### config.mk
export PLATFORM = asap7
export DESIGN_NAME = inst_loader_flat
export DESIGN_NICKNAME = d
export VERILOG_FILES = /design/src/rtl/inst_loader_if.sv /design/src/rtl/inst_loader.sv /design/src/flat_wrapper.sv
export SDC_FILE = /design/constraint.sdc
export NUM_CORES = 1
export LEC_CHECK = 0
export BUFFER_PORTS_ARGS = -buffer_cell BUFx2_ASAP7_75t_R
export CORE_UTILIZATION = 64
export CORNER = TC
export DETAILED_ROUTE_END_ITERATION = 7
export PLACE_DENSITY_LB_ADDON = 0.1
export SKIP_CTS_REPAIR_TIMING = 1
export SLEW_MARGIN = 40
export SYNTH_ARGS = -nofsm -noshare
export SYNTH_HDL_FRONTEND = slang
export SYNTH_SLANG_ARGS = --single-unit
### constraint.sdc
# times in ps, capacitances in fF
create_clock -name clk -period 910 [get_ports clk]
set_input_delay 227.5 -clock clk [delete_from_list [all_inputs] [get_ports clk]]
set_output_delay 227.5 -clock clk [all_outputs]
set_load 0.5 [all_outputs]
### src/rtl/inst_loader_if.sv
// Byte-stream input and instruction-memory write port of the loader.
interface inst_loader_if;
  logic        in_valid;
  logic [7:0]  in_data;
  logic        in_ready;
  logic        inst_write_enable;
  logic [31:0] inst_write_address;
  logic [31:0] inst_data_in;

  modport slave (
    input  in_valid, in_data,
    output in_ready, inst_write_enable, inst_write_address, inst_data_in
  );
  modport master (
    output in_valid, in_data,
    input  in_ready, inst_write_enable, inst_write_address, inst_data_in
  );
endinterface

### src/rtl/inst_loader.sv
// Boot-time instruction loader: big-endian byte stream (count N, then N words) written to
// consecutive instruction-memory words; holds the core in reset until the load completes.
module inst_loader #(
  parameter int MEM_DEPTH = 1024,
  parameter int BASE_ADDR = 0
) (
  input  logic         clk,
  input  logic         rst,
  input  logic         start,
  inst_loader_if.slave bus,
  output logic         cpu_hold,
  output logic         done,
  output logic         error,
  output logic [31:0]  words_loaded
);
  typedef enum logic [2:0] {IDLE, LEN, DATA, WRITE, DONE, ERR} state_e;

  state_e      state_q, state_d;
  logic [1:0]  byte_cnt_q, byte_cnt_d;
  logic [23:0] asm_q, asm_d;
  logic [31:0] n_q, n_d;
  logic [31:0] index_q, index_d;
  logic [31:0] words_q, words_d;
  logic [31:0] addr_q, addr_d;
  logic [31:0] data_q, data_d;
  logic        xfer;
  logic [31:0] word;

  // Status outputs decode state directly so reset takes effect without waiting for an edge.
  assign bus.in_ready           = (state_q == LEN) || (state_q == DATA);
  assign bus.inst_write_enable  = (state_q == WRITE);
  assign bus.inst_write_address = addr_q;
  assign bus.inst_data_in       = data_q;
  assign done                   = (state_q == DONE);
  assign error                  = (state_q == ERR);
  assign cpu_hold               = (state_q != DONE);
  assign words_loaded           = words_q;

  assign xfer = bus.in_valid && bus.in_ready;
  assign word = {asm_q, bus.in_data};

  always_comb begin
    state_d    = state_q;
    byte_cnt_d = byte_cnt_q;
    asm_d      = asm_q;
    n_d        = n_q;
    index_d    = index_q;
    words_d    = words_q;
    addr_d     = addr_q;
    data_d     = data_q;
    case (state_q)
      IDLE: begin
        if (start) begin
          state_d    = LEN;
          byte_cnt_d = 2'd0;
        end
      end
      LEN: begin
        if (xfer) begin
          byte_cnt_d = byte_cnt_q + 2'd1;
          asm_d      = word[23:0];
          if (byte_cnt_q == 2'd3) begin
            n_d = word;
            if (word == 32'd0)                  state_d = DONE;
            else if (word > 32'(MEM_DEPTH))     state_d = ERR;
            else begin
              state_d = DATA;
              index_d = 32'd0;
            end
          end
        end
      end
      DATA: begin
        if (xfer) begin
          byte_cnt_d = byte_cnt_q + 2'd1;
          asm_d      = word[23:0];
          if (byte_cnt_q == 2'd3) begin
            data_d  = word;
            addr_d  = 32'(BASE_ADDR) + index_q;
            state_d = WRITE;
          end
        end
      end
      WRITE: begin
        index_d = index_q + 32'd1;
        words_d = words_q + 32'd1;
        state_d = (index_q + 32'd1 == n_q) ? DONE : DATA;
      end
      DONE, ERR: begin
        if (start) begin
          state_d    = LEN;
          index_d    = 32'd0;
          words_d    = 32'd0;
          byte_cnt_d = 2'd0;
        end
      end
      default: state_d = IDLE;
    endcase
  end

  always_ff @(posedge clk or negedge rst) begin
    if (!rst) begin
      state_q    <= IDLE;
      byte_cnt_q <= 2'd0;
      asm_q      <= 24'd0;
      n_q        <= 32'd0;
      index_q    <= 32'd0;
      words_q    <= 32'd0;
      addr_q     <= 32'd0;
      data_q     <= 32'd0;
    end else begin
      state_q    <= state_d;
      byte_cnt_q <= byte_cnt_d;
      asm_q      <= asm_d;
      n_q        <= n_d;
      index_q    <= index_d;
      words_q    <= words_d;
      addr_q     <= addr_d;
      data_q     <= data_d;
    end
  end
endmodule
### src/flat_wrapper.sv
// flat-port wrapper written by rule: the top's interface ports become plain ports
module inst_loader_flat 
#(
  parameter int MEM_DEPTH = 1024,
  parameter int BASE_ADDR = 0
)
  (clk, rst, start, cpu_hold, done, error, words_loaded, bus_in_valid, bus_in_data, bus_in_ready, bus_inst_write_enable, bus_inst_write_address, bus_inst_data_in);
  inst_loader_if bus_i ();
  input  logic clk;
  input  logic rst;
  input  logic start;
  output logic cpu_hold;
  output logic done;
  output logic error;
  output logic [31:0] words_loaded;
  input wire logic [$bits(bus_i.in_valid)-1:0] bus_in_valid;
  input wire logic [$bits(bus_i.in_data)-1:0] bus_in_data;
  output wire logic [$bits(bus_i.in_ready)-1:0] bus_in_ready;
  output wire logic [$bits(bus_i.inst_write_enable)-1:0] bus_inst_write_enable;
  output wire logic [$bits(bus_i.inst_write_address)-1:0] bus_inst_write_address;
  output wire logic [$bits(bus_i.inst_data_in)-1:0] bus_inst_data_in;
  assign bus_i.in_valid = bus_in_valid;
  assign bus_i.in_data = bus_in_data;
  assign bus_in_ready = bus_i.in_ready;
  assign bus_inst_write_enable = bus_i.inst_write_enable;
  assign bus_inst_write_address = bus_i.inst_write_address;
  assign bus_inst_data_in = bus_i.inst_data_in;
  inst_loader #(.MEM_DEPTH(MEM_DEPTH), .BASE_ADDR(BASE_ADDR)) u_core (.clk(clk), .rst(rst), .start(start), .bus(bus_i), .cpu_hold(cpu_hold), .done(done), .error(error), .words_loaded(words_loaded));
endmodule
# Word-level counts from Yosys, hierarchy flattened
# Index checks and enable logic that the tools add are counted.
[word_totals]
reg_bits = 189
latchBits = 0
mem_bits_rw = 0
romBits = 0
word_cells = 65
memories = 0
[classes]
n_addsub = 3
multipliers = 0
div_mod_pow = 0
magnitude_cmp = 1
n_eq_ne = 17
shifts = 0
mux = 19
n_bitwise = 0
reduce_logical = 17
[op_table]
columns = ["cell", "n"]
rows = [
  ["2-to-1 mux 32 bit", 5],
  ["one-hot mux 32 bit (3 select lines)", 1],
  ["adder 32 x 1 -> 32 bit, second input constant", 2],
  ["one-hot mux 32 bit (2 select lines)", 1],
  ["equality test 32 bit", 1],
  ["> comparator 32 x 11 -> 1 bit, second input constant", 1],
  ["zero test 32 bit", 1],
  ["2-to-1 mux 3 bit", 8],
  ["one-hot mux 3 bit (4 select lines)", 1],
  ["!= test 2 bit, second input constant", 5],
  ["AND reduction 3 bit", 3],
  ["!= test 2 x 1 -> 1 bit, second input constant", 4],
  ["equality test 3 x 2 -> 1 bit, second input constant", 2],
  ["equality test 3 bit, second input constant", 2],
  ["AND reduction 6 bit", 1],
  ["AND reduction 5 bit", 1],
  ["2-to-1 mux 2 bit", 2],
  ["one-hot mux 2 bit (2 select lines)", 1],
  ["AND reduction 2 bit", 2],
  ["nonzero test 2 bit", 2],
  ["OR reduction 2 bit", 2],
  ["equality test 3 x 1 -> 1 bit, second input constant", 1],
  ["zero test 3 bit", 1],
  ["!= test 3 bit, second input constant", 1],
  ["6 further kinds", 6],
]

# Logic depth before layout (Yosys ltp)
# Gate-level depths: netlist of the first run.
[logic_depth]
depth_word = 6
mapped_depth = 11
depth_no_buf = 8

# Least setup slack after synthesis of the first run
# No wires, ideal clock.
[synth_timing]
kind = "input to register"
from = "in start"
to = "reg u_core.words_q[26], in the netlist u_core.words_loaded[26]"
setup_ps = 18.8
arrival_ps = 534.9
setup_slack_ps = 356.3
stages = 8
path_buffers = 0
cell_sequence = "INVx1 OR3x1 AO211x2 OR4x1 OR5x1 OR4x1 XNOR2x2 AND2x2"
[synth_via]
elab_chain_cells = 2
[synth_lines]
columns = ["item", "line", "rtl"]
rows = [
  ["from (decl)", "flat_wrapper.sv:11", "input logic start;"],
  ["!= test 2 bit (no source line)", "-", ""],
  ["AND reduction 2 bit (no source line)", "-", ""],
  ["to (signal assigned)", "inst_loader.sv:117", "words_q <= words_d;"],
  ["to (decl)", "inst_loader.sv:23", "logic [31:0] words_q, words_d;"],
]
# Every way passes these cells.
# A chain may end at the register's enable or synchronous reset.

# Final worst setup path of the first run
[layout_timing]
from = "reg u_core.index_q[0]"
to = "reg u_core.state_q[2]"
[layout_via]
elab_chain_cells = 4
[layout_lines]
columns = ["item", "line", "rtl"]
rows = [
  ["from (decl)", "inst_loader.sv:22", "logic [31:0] index_q, index_d;"],
  ["from (signal assigned)", "inst_loader.sv:116", "index_q <= index_d;"],
  ["adder 32 x 1 -> 32 bit", "inst_loader.sv:87", "state_d = (index_q + 32'd1 == n_q) ? DONE : DATA;"],
  ["equality test 32 bit", "inst_loader.sv:87", ""],
  ["2-to-1 mux 3 bit", "inst_loader.sv:87", ""],
  ["one-hot mux 3 bit (4 select lines)", "inst_loader.sv:51", "case (state_q)"],
  ["to (signal assigned)", "inst_loader.sv:112", "state_q <= state_d;"],
  ["to (decl)", "inst_loader.sv:18", "state_e state_q, state_d;"],
]
# Every way passes these cells.

==> reports/results.tsv, run 1 <==
stage	metric	value	unit
synth	synthMostInstantiatedCell	DFFASRHQNx1	
hold_path	min_delay_path_class	flip-flop to flip-flop	
cts	ctsHtreeMaxLevel	4	
critical_path	critical_path.endpoint_type	flip-flop	
floorplan	fp.dieH	17.1	um
placement	placedInstanceArea	165	um^2
timing	fmax	1730	MHz
critical_path	timing.critical_path.arrival	643	ps
floorplan	core_area	224	um^2
timing	max_slew.worst_pin.slew	170	ps
placement	io_buffer_count	112	
timing	final-setup-viol-count	0	
synth	synthTopCellsByArea	DFFASRHQNx1 49%, NAND2x1 5.3%, OA21x2 5.2%	
synth	synth_top_area_share	49.0	%
timing	fin_crit	577	ps
detailed_routing	detail_route.vias_per_cell	7.21	
synth	portion_of_the_post_synthesis_area_used_by_sequential_elements	49.0	%
power	power.density_cell_area	5000	nW/um^2
final_layout	fillerInstances	1126	
placement	weighted_congestion_at_the_end_of_routability_driven_global_placement	0.592	
run	maxCapViolCount	0	
power	vdd_ir_drop_max	1.91	mV
critical_path	critical_path.startpoint_type	flip-flop	
cts	register_clock_pin_slew_on_the_reported_worst_setup_and_hold_paths	19	ps
cts	clkLatencyLatePin	92	ps
timing	finClkSkew	11.4	ps
detailed_routing	drt-total-wl	2750	um
final_layout	area_of_combinational_cells_with_multiple_inputs	64.1	um^2
cts	cts_tree	built	
critical_path	critical_path_origin	u_core.index_q[0]	
detailed_routing	dr.pass1.iters	4	
power	internal_power	0.559	mW
final_layout	regArea	71.6	um^2
detailed_routing	antenna_violating_nets_post_route	0	
power	p_total	0.862	mW
floorplan	dieArea	293	um^2
timing	tns	0	ps
floorplan	top_level_ports	113	
global_route	largest_net_degree_at_the_start_of_global_routing	88	
power	net-switching-power	0.303	mW
detailed_routing	wire_per_inst	1.95	um
synth	synth-async-reset-ratio	100	%
synth	netlist-cell-type-count	40	
cts	tritoncts.num_buffers	17	
timing	maxSlewHeadroom	46.8	%
final_layout	antennaDiodeCount	0	
global_route	grt_overflow_total	0	
placement	post-dp-hpwl	1970	um
power	swShare	35.1	%
critical_path	worstReg2RegStart	u_core.index_q[0]	
synth	synth.ff_latch_count	189	
power	comb_power_share	34.1	%
synth	synth.cells.most_frequent	189 x DFFASRHQNx1, 141 x INVx1, 89 x NAND2x1	
synth	syn_area_per_cell	0.146	um^2
power	total_leakage_power	128	nW
critical_path	timing.critical_path.fanout_max	16	
synth	yosys_warnings	1	
timing	timing.final.crit_share	63.4	%
synth	synth_top_flop_cell	DFFASRHQNx1	
timing	final_critical_path_setup_slack	333	ps
placement	place_ws	281	ps
synth	postSynthCellCount	1001	
final_layout	post-route-cell-area	172	um^2
synth	yosys.area.top_type	DFFASRHQNx1	
final_layout	final_util	77.0	%
floorplan	chipWidth	17.1	um
timing	hold_violations	0	
power	power.share.clock	23.1	%
global_route	grt_pass1_wl	4450	um
detailed_routing	remaining_drc_errors	0	
floorplan	floorplan.rows	55	
hold_path	hold_path.startpoint	u_core.n_q[25]	
final_layout	layout-area-overhead-vs-synth	17.8	%
cts	clockBufferDepth	2	
final_layout	design.final.nets	1298	
timing	rsz_0062_raised_after_global_routing	false	
power	p_seq_share	42.8	%
detailed_routing	drt_first_iter_violations	246	
critical_path	setup.worst_path.class	flip-flop to flip-flop	
outcome	outcome	complete, no violations	
synth	post_synth_instance_area	146	um^2
final_layout	drive_gt1_share	30.2	%
critical_path	data_required_time_at_the_worst_endpoint	976	ps
global_route	track_usage	11.3	%
floorplan	starting_utilization_of_the_core_area	65.4	%
global_route	first_global_vias	8957	
cts	cts.root.buffer_cell	BUFx4	
detailed_routing	routed-via-count	10200	
timing	pins_over_slew_limit	0	
cts	clock-sinks	189	
registers in the layout (all words and copies together) (netlist names):
register / flops
u_core.index_q: 32
u_core.bus.inst_data_in: 32
u_core.asm_q: 24
u_core.words_loaded: 32
u_core.byte_cnt_q: 2
u_core.bus.inst_write_address: 32
u_core.state_q: 3
u_core.n_q: 32
critical path, stage by stage (launching register included):
cell         delay (ps)
DFFASRHQNx1          91
OR5x1               107
OR5x1               113
OR4x1                66
XNOR2x2              36
AND4x1               33
AND5x1               41
AO31x2               29
AO32x2               32
routing by layer:
layer | up-vias | wire length [um] | track usage [%]
M7 | - | 0 | 0
M6 | 0 | 0 | 0
M5 | 0 | 59 | 2.17
M4 | 85 | 329 | 3.15
M3 | 774 | 1340 | 21.6
M2 | 5617 | 1020 | 29.1
M1 | 3676 | - | -
area by class of cell:
| type | instances | share of cell area, % |
|---|---|---|
| inverter | 142 | 3.61 |
| tie | 189 | 4.80 |
| tap | 110 | 1.86 |
| multi-input combinational | 614 | 37.2 |
| clock inverter | 14 | 1.89 |
| timing repair buffer | 133 | 7.01 |
| clock buffer | 18 | 2.07 |
| sequential | 189 | 41.6 |
per-stage QoR:
stage / cells / hold slack [ps]
global route: 1409 / 61.3
detailed placement: 1376 / 61.1
CTS: 1408 / 60.5
finish: 1409 / 59.9
global placement: 1363 / 60.6
floorplan: 1189 / 58.1
power by group through the flow:
stage / registers [mW] / clock network (mW) / logic [mW]
6_report: 0.369 / 0.199 / 0.294
5_1_grt: 0.373 / 0.208 / 0.311
4_1_cts: 0.369 / 0.200 / 0.295
3_5_place_dp: 0.374 / 0 / 0.293
3_3_place_gp: 0.373 / 0 / 0.280
2_1_floorplan: 0.358 / 0 / 0.215
worst paths after layout:
kind                                                    end  slack, ps  cells past startpoint
worst min register to register               u_core.n_q[25]         60                      1
worst max-delay path                      u_core.state_q[2]        333                      8
min in group asynchronous       u_core.bus.inst_data_in[26]        138                      1
worst max register to register            u_core.state_q[2]        333                      8
worst min-delay path                         u_core.n_q[25]         60                      1
max in group asynchronous                 u_core.index_q[8]        631                      3
logic make-up after synthesis:
| logic type | Yosys count | synth area share, % |
|---|---|---|
| simple gates | 334 | 21.0 |
| buf+inv | 197 | 7.20 |
| other cells | 1 | 0.0299 |
| xor+xnor | 55 | 6.05 |
| compound gates | 225 | 16.7 |
| flops | 189 | 49.0 |
cells in the final DEF, fill, tap and decap left out, types with 4 or more instances in the layout:
cell type,synthesis,routed
XNOR2x2,41,41
DFFASRHQNx1,189,189
OR4x1,29,29
AND3x1,30,30
BUFx10,0,17
AO32x1,15,15
TIEHIx1,1,189
OA21x2,74,74
OR2x2,19,19
NOR2x1,26,26
AND2x2,64,64
BUFx3,2,6
NOR3x1,4,4
AND4x1,12,12
OAI21x1,18,18
OAI22x1,5,5
OR5x1,7,7
BUFx6f,3,8
INVx1,141,141
AO21x1,58,58
OR3x1,44,44
AND5x1,5,5
OA211x2,7,7
XOR2x2,12,12
AOI21x1,35,35
BUFx2,49,111
NAND2x1,89,89
No activity file was read; power rests on OpenSTA's default activity.
==> run 2, diff against run 1 <==
Settings changed: ABC_AREA set to 1, CORE_UTILIZATION 64 to 55.
Clock period 910 ps to 500 ps, I/O delays scaled along.
==> run 2 against run 1 <==
Net effect: sequential share of layout area fell by 2.9 points; first-iteration DRC count up 6.1%; flip-flop and latch count did not move; largest power group is now combinational logic; hold slack worse by 31 ps; register-to-register slack worse by 290 ps; cell count grew 16%; setup slack got worse by 300 ps; clock power rose by 84%.
==> reports/results.tsv, run 2 <==
stage	metric	value	unit	change
power	total_leakage_power	130	nW	was 128 nW
global_route	busiest_layer	M2		unchanged
final_layout	design.final.nets	1513		was 1298
global_route	first_global_vias	10100		was 8957
power	p_total	1.85	mW	was 0.862 mW
timing	tns	0	ps	unchanged
run	maxCapViolCount	0		unchanged
timing	finClkSkew	7.12	ps	was 11.4 ps
cts	clockBufferDepth	2		unchanged
detailed_routing	remaining_drc_errors	0		unchanged
floorplan	floorplan.rows	63		was 55
synth	synth_top_area_share	44.5	%	was 49.0%
placement	io_buffer_count	112		unchanged
timing	fmax	2150	MHz	
detailed_routing	wl_m4	293	um	was 329 um
synth	yosys.area.top_type	DFFASRHQNx1		unchanged
synth	synth_top_flop_cell	DFFASRHQNx1		unchanged
critical_path	critical_path_origin	u_core.state_q[1]		was u_core.index_q[0]
floorplan	dieArea	365	um^2	was 293 um^2
final_layout	antennaDiodeCount	0		unchanged
synth	synthTopCellsByArea	DFFASRHQNx1 44%, NOR2x1 12%, NAND2x1 7.2%		was DFFASRHQNx1 49%, NAND2x1 5.3%, OA21x2 5.2%
global_route	grt_use_m4	2.20	%	was 3.15%
timing	hold_ws	28.8	ps	was 59.9 ps
timing	pins_over_slew_limit	0		unchanged
synth	synth.ff_latch_count	189		unchanged
synth	postSynthCellCount	1221		was 1001
power	power.density_cell_area	9960	nW/um^2	was 5000 nW/um^2
cts	cts_tree	built		unchanged
synth	syn_area_per_cell	0.132	um^2	was 0.146 um^2
global_route	track_usage	10.9	%	was 11.3%
timing	timing.final.crit_share	93.2	%	
final_layout	drive_gt1_share	15.9	%	was 30.2%
critical_path	data_required_time_at_the_worst_endpoint	375	ps	was 976 ps
synth	synth.cells.most_frequent	212 x NOR2x1, 209 x INVx1, 189 x DFFASRHQNx1		was 189 x DFFASRHQNx1, 141 x INVx1, 89 x NAND2x1
outcome	outcome	complete, no violations		unchanged
critical_path	setup.worst_path.class	flip-flop to output port		was flip-flop to flip-flop
final_layout	mostFrequentLayoutCell	NOR2x1		
placement	weighted_congestion_at_the_end_of_routability_driven_global_placement	0.579		was 0.592
cts	cts.root.buffer_cell	BUFx4		unchanged
detailed_routing	antenna_violating_nets_post_route	0		unchanged
synth	netlist-cell-type-count	36		was 40
hold_path	min_delay_path_class	primary input to async pin		was flip-flop to flip-flop
critical_path	timing.critical_path.to	bus_inst_write_enable		was u_core.state_q[2]
detailed_routing	dr.pass1.iters	3		was 4
timing	hold_violations	0		unchanged
critical_path	critical_path.endpoint_type	output port		was flip-flop
cts	register_clock_pin_slew_on_the_reported_worst_setup_and_hold_paths	20	ps	was 19 ps
cts	clkLatencyLatePin	88	ps	was 92 ps
timing	fin_crit	466	ps	
detailed_routing	wire_per_inst	1.96	um	was 1.95 um
timing	final-setup-viol-count	0		unchanged
final_layout	most-common-layout-cells	212 x NOR2x1, 209 x INVx1, 189 x DFFASRHQNx1, 189 x TIEHIx1, 132 x NAND2x1		was 189 x DFFASRHQNx1, 189 x TIEHIx1, 141 x INVx1
detailed_routing	routed-via-count	11100		was 10200
critical_path	timing.critical_path.arrival	341	ps	was 643 ps
critical_path	timing.critical_path.fanout_max	17		was 16
timing	rsz_0062_raised_after_global_routing	false		unchanged
global_route	grtUsagem2	26.2	%	was 29.1%
synth	synthMostInstantiatedCell	NOR2x1		was DFFASRHQNx1
global_route	m3_usage	22.5	%	was 21.6%
global_route	largest_net_degree_at_the_start_of_global_routing	85		was 88
timing	max_slew.worst_pin.slew	173	ps	was 170 ps
critical_path	r2r-end	u_core.state_q[1]		was u_core.state_q[2]
synth	portion_of_the_post_synthesis_area_used_by_sequential_elements	44.5	%	was 49.0%
detailed_routing	drt_first_iter_violations	261		was 246
floorplan	top_level_ports	113		unchanged
critical_path	worstReg2RegStart	u_core.index_q[2]		was u_core.index_q[0]
critical_path	internal_reg_to_reg_setup_slack	45	ps	was 333 ps
cts	clock-sinks	189		unchanged
floorplan	fp.dieH	19.1	um	was 17.1 um
detailed_routing	wl_m3	1620	um	was 1340 um
synth	post_synth_instance_area	161	um^2	was 146 um^2
detailed_routing	detail_route.vias_per_cell	6.75		was 7.21
cts	tritoncts.num_buffers	17		unchanged
synth	synth-async-reset-ratio	100	%	unchanged
power	vdd_ir_drop_max	4.15	mV	was 1.91 mV
cts	ctsHtreeMaxLevel	4		unchanged
timing	maxSlewHeadroom	45.9	%	was 46.8%
synth	yosys_warnings	1		unchanged
global_route	grt_overflow_total	0		unchanged
floorplan	core_area	290	um^2	was 224 um^2
detailed_routing	m2Wirelength	1230	um	was 1020 um
critical_path	critical_path.startpoint_type	flip-flop		unchanged
floorplan	chipWidth	19.1	um	was 17.1 um
detailed_routing	drt-total-wl	3220	um	was 2750 um
final_layout	fillerInstances	1645		was 1126
global_route	grt_pass1_wl	5140	um	was 4450 um
placement	post-dp-hpwl	2400	um	was 1970 um
floorplan	starting_utilization_of_the_core_area	55.5	%	was 65.4%
final_layout	layout-area-overhead-vs-synth	15.1	%	was 17.8%
critical_path	r2r_cells	12		was 8
[run 2: cell count changes in the layout (fill, tap and decap cells not counted), sizes merged, moves of 22 or more]
cell	before	now
AND2	64	20
AO21	58	129
INV	148	222
NAND2	89	137
NOR2	27	216
OA21	74	20
OAI21	18	68
OR3	45	23
OR4	29	6
XNOR2	43	3
[run 2: metal layers]
metal / part of all wire (%) / vias up
M1: - / 4164
M2: 38 / 6197
M3: 50 / 617
M4: 9.1 / 92
M5: 2.4 / 0
M6: 0 / 0
M7: 0 / -
[run 2: worst max-delay path: stages (launching register included)]
cell	delay (ps)
DFFASRHQNx1	87
INVx1	35
AND3x1	36
BUFx3	45
BUFx2	34
[run 2: kinds of logic (layout without fill, tap and decap cells)]
kind of cell / count (synthesis) / in the layout / synth area share [%]
other: 1 / 189 / 0.0271
xor gates and xnor gates: 24 / 24 / 2.41
and+or+nand+nor: 479 / 479 / 28.0
DFF: 189 / 189 / 44.5
AOI/OAI and AO/OA: 259 / 259 / 16.4
buffers and inverters: 269 / 374 / 8.66
[run 2: stage by stage]
stage	utilization (%)	cell area [um^2]	worst slack, ps	cells
6_report	63.9	185	33.9	1640
5_1_grt	63.9	185	22.9	1640
4_1_cts	63.5	184	36.4	1637
3_5_place_dp	61.4	178	46.0	1605
3_3_place_gp	61.4	178	52.5	1605
2_1_floorplan	-	169	112	1409
[run 2: how the worst min path moves through the flow]
stage                              start                                to  slack [ps]  cells past startpoint
finish                               rst  u_core.bus.inst_write_address[1]          29                      1
global route                         rst  u_core.bus.inst_write_address[1]          22                      1
CTS                                  rst  u_core.bus.inst_write_address[1]          55                      1
detailed placement  u_core.byte_cnt_q[1]              u_core.byte_cnt_q[1]          57                      1
global placement    u_core.byte_cnt_q[1]              u_core.byte_cnt_q[1]          57                      1
floorplan           u_core.byte_cnt_q[1]              u_core.byte_cnt_q[1]          55                      1
[run 2: power by group]
group          switching, mW  leakage [nW]  internal [mW]  total [mW]
Combinational          0.427          93.9          0.334       0.761
Sequential             0.171          28.8          0.548       0.719
Clock                  0.199          7.62          0.169       0.367
Total                  0.796           130           1.05        1.85
[run 2: final cells by class]
class | count | area (um^2) | share of cell area [%]
clock inverters | 14 | 2.36 | 1.27
clock buffers | 18 | 3.54 | 1.91
well taps | 126 | 3.67 | 1.98
multi-input cells | 762 | 75.5 | 40.7
repair buffers | 131 | 11.2 | 6.02
flip-flops and latches | 189 | 71.6 | 38.6
tie cells | 189 | 8.27 | 4.46
inverters | 211 | 9.26 | 4.99
==> run 3, diff against run 2 <==
Settings changed: ABC_AREA 1 to not set, CORE_MARGIN set to 1, CORE_UTILIZATION 55 to 64.
Clock period 500 ps to 590 ps, I/O delays scaled along.
==> run 3 against run 2 <==
Net effect: hold slack better by 31 ps; utilization is 12 points higher; routed wire length fell by 13%; highest routed layer unchanged; count of clock-buffer cells in the layout increased by 2; die area fell by 20%; clock power decreased by 15%; final area decreased by 8.5%; sequential power decreased by 21%.
==> reports/results.tsv, run 3 (same netlist as run 1, synthesis figures left out) <==
stage	metric	value	unit	change
floorplan	core_area	224	um^2	was 290 um^2
final_layout	design.final.nets	1293		was 1513
final_layout	most-common-layout-cells	189 x DFFASRHQNx1, 189 x TIEHIx1, 141 x INVx1		was 212 x NOR2x1, 209 x INVx1, 189 x DFFASRHQNx1, 189 x TIEHIx1, 132 x NAND2x1
timing	max_slew.worst_pin.slew	161	ps	was 173 ps
critical_path	cp_cell_sequence	OR5x1 > OR5x1 > OR4x1 > XNOR2x2 > AND4x1 > AND5x1 > AO31x2 > AO32x2		was INVx1 > AND3x1 > BUFx3 > BUFx2
cts	cts_tree	built		unchanged
final_layout	layout-area-overhead-vs-synth	15.9	%	was 15.1%
floorplan	top_level_ports	113		unchanged
floorplan	floorplan.rows	55		was 63
hold_path	min_delay_path_class	flip-flop to flip-flop		was primary input to async pin
critical_path	timing.critical_path.fanout_max	15		was 17
global_route	first_global_vias	8943		was 10100
detailed_routing	wire_per_inst	1.99	um	was 1.96 um
cts	ctsHtreeMaxLevel	4		unchanged
global_route	track_usage	11.5	%	was 10.9%
detailed_routing	dr.pass1.iters	4		was 3
timing	timing.final.crit_share	84.7	%	
final_layout	antennaDiodeCount	0		unchanged
cts	clockBufferDepth	2		unchanged
final_layout	fillerInstances	1158		was 1645
power	vdd_ir_drop_max	2.74	mV	was 4.15 mV
critical_path	timing.critical_path.arrival	566	ps	was 341 ps
cts	clkLatencyLatePin	87	ps	was 88 ps
global_route	grt_overflow_total	0		unchanged
detailed_routing	remaining_drc_errors	0		unchanged
power	power.density_cell_area	7790	nW/um^2	was 9960 nW/um^2
final_layout	area_of_combinational_cells_with_multiple_inputs	64.1	um^2	was 75.5 um^2
timing	pins_over_slew_limit	0		unchanged
floorplan	chipWidth	17.1	um	was 19.1 um
timing	hold_violations	0		unchanged
final_layout	drive_gt1_share	29.9	%	was 15.9%
timing	tns	0	ps	unchanged
detailed_routing	detail_route.vias_per_cell	7.14		was 6.75
critical_path	critical_path.startpoint_type	flip-flop		unchanged
placement	weighted_congestion_at_the_end_of_routability_driven_global_placement	0.582		was 0.579
final_layout	regArea	71.6	um^2	unchanged
critical_path	critPathSlowestCell	OR5x1		was DFFASRHQNx1
critical_path	critical_path.endpoint_type	flip-flop		was output port
critical_path	setup.worst_path.class	flip-flop to flip-flop		was flip-flop to output port
critical_path	critical_path.most_common_cell	OR5x1		
run	maxCapViolCount	0		unchanged
critical_path	data_required_time_at_the_worst_endpoint	656	ps	was 375 ps
timing	finClkSkew	7.78	ps	was 7.12 ps
timing	fin_crit	500	ps	
detailed_routing	drt_first_iter_violations	350		was 261
timing	fmax	2000	MHz	
detailed_routing	drt-total-wl	2790	um	was 3220 um
cts	clock-sinks	189		unchanged
placement	post-dp-hpwl	2010	um	was 2400 um
timing	rsz_0062_raised_after_global_routing	false		unchanged
critical_path	cpPeakStageDelay	99	ps	was 87 ps
final_layout	final_util	75.8	%	was 63.9%
global_route	grt_pass1_wl	4480	um	was 5140 um
floorplan	dieArea	293	um^2	was 365 um^2
floorplan	starting_utilization_of_the_core_area	65.4	%	was 55.5%
cts	tritoncts.num_buffers	17		unchanged
placement	io_buffer_count	112		unchanged
detailed_routing	routed-via-count	10000		was 11100
power	total_leakage_power	124	nW	was 130 nW
outcome	outcome	complete, no violations		unchanged
cts	register_clock_pin_slew_on_the_reported_worst_setup_and_hold_paths	20	ps	about the same
floorplan	fp.dieH	17.1	um	was 19.1 um
cts	cts.root.buffer_cell	BUFx4		unchanged
timing	final-setup-viol-count	0		unchanged
timing	maxSlewHeadroom	49.8	%	was 45.9%
global_route	largest_net_degree_at_the_start_of_global_routing	69		was 85
detailed_routing	antenna_violating_nets_post_route	0		unchanged
[run 3: cell types whose count changed in the layout (fill, tap and decap cells not counted), sizes merged, moves of 22 or more]
| cell | delta |
|---|---|
| AND2 | +44 |
| AO21 | -71 |
| INV | -72 |
| NAND2 | -48 |
| NOR2 | -189 |
| OA21 | +54 |
| OAI21 | -50 |
| OR3 | +22 |
| OR4 | +23 |
| XNOR2 | +40 |
[run 3: area by class of cell]
cell class | count | area share [%]
clock buffers | 20 | 2.33
clock inverters | 12 | 1.32
inverters | 142 | 3.67
multi-input cells | 614 | 37.8
flip-flops and latches | 189 | 42.2
well taps | 110 | 1.89
tie cells | 189 | 4.87
repair buffers | 128 | 5.91
[run 3: routing by layer]
layer,vias to the layer above,wire (um),global-route usage [%]
M1,3668,-,-
M4,74,321,2.99
M7,-,0,0
M3,734,1380,22.3
M2,5554,1040,29.3
M5,0,53,2.22
M6,0,0,0
[run 3: critical path, delay by kind of cell, from the launching register on]
kind            cells  cell delay, ps
compound gates      2              60
xor+xnor            1              34
flops               1              90
simple gates        5             292
[run 3: metrics by stage]
stage	instance area (um^2)	power (mW)	std cells	worst slack [ps]	hold WS (ps)
6_report	170	1.32	1404	90.0	59.7
5_1_grt	170	1.36	1404	84.0	61.4
4_1_cts	170	1.32	1404	95.7	59.7
3_5_place_dp	163	1.02	1372	89.4	60.3
3_3_place_gp	163	1.01	1368	91.7	59.9
2_1_floorplan	155	0.884	1189	116	58.1
[run 3: worst paths after layout]
kind,startpoint,end,slack [ps],cells past startpoint
max,u_core.index_q[0],u_core.state_q[2],90,8
max reg2reg,u_core.index_q[0],u_core.state_q[2],90,8
min in group asynchronous,rst,u_core.bus.inst_data_in[24],63,1
max in group asynchronous,rst,u_core.index_q[7],391,2
min,u_core.n_q[25],u_core.n_q[25],60,1
min reg2reg,u_core.n_q[25],u_core.n_q[25],60,1
[run 3: power breakdown]
| part | internal [mW] | total, mW | switching, mW | leakage, nW |
|---|---|---|---|---|
| Clock | 0.153 | 0.311 | 0.158 | 7.69 |
| Sequential | 0.476 | 0.570 | 0.0937 | 32.4 |
| Combinational | 0.233 | 0.440 | 0.207 | 84.1 |
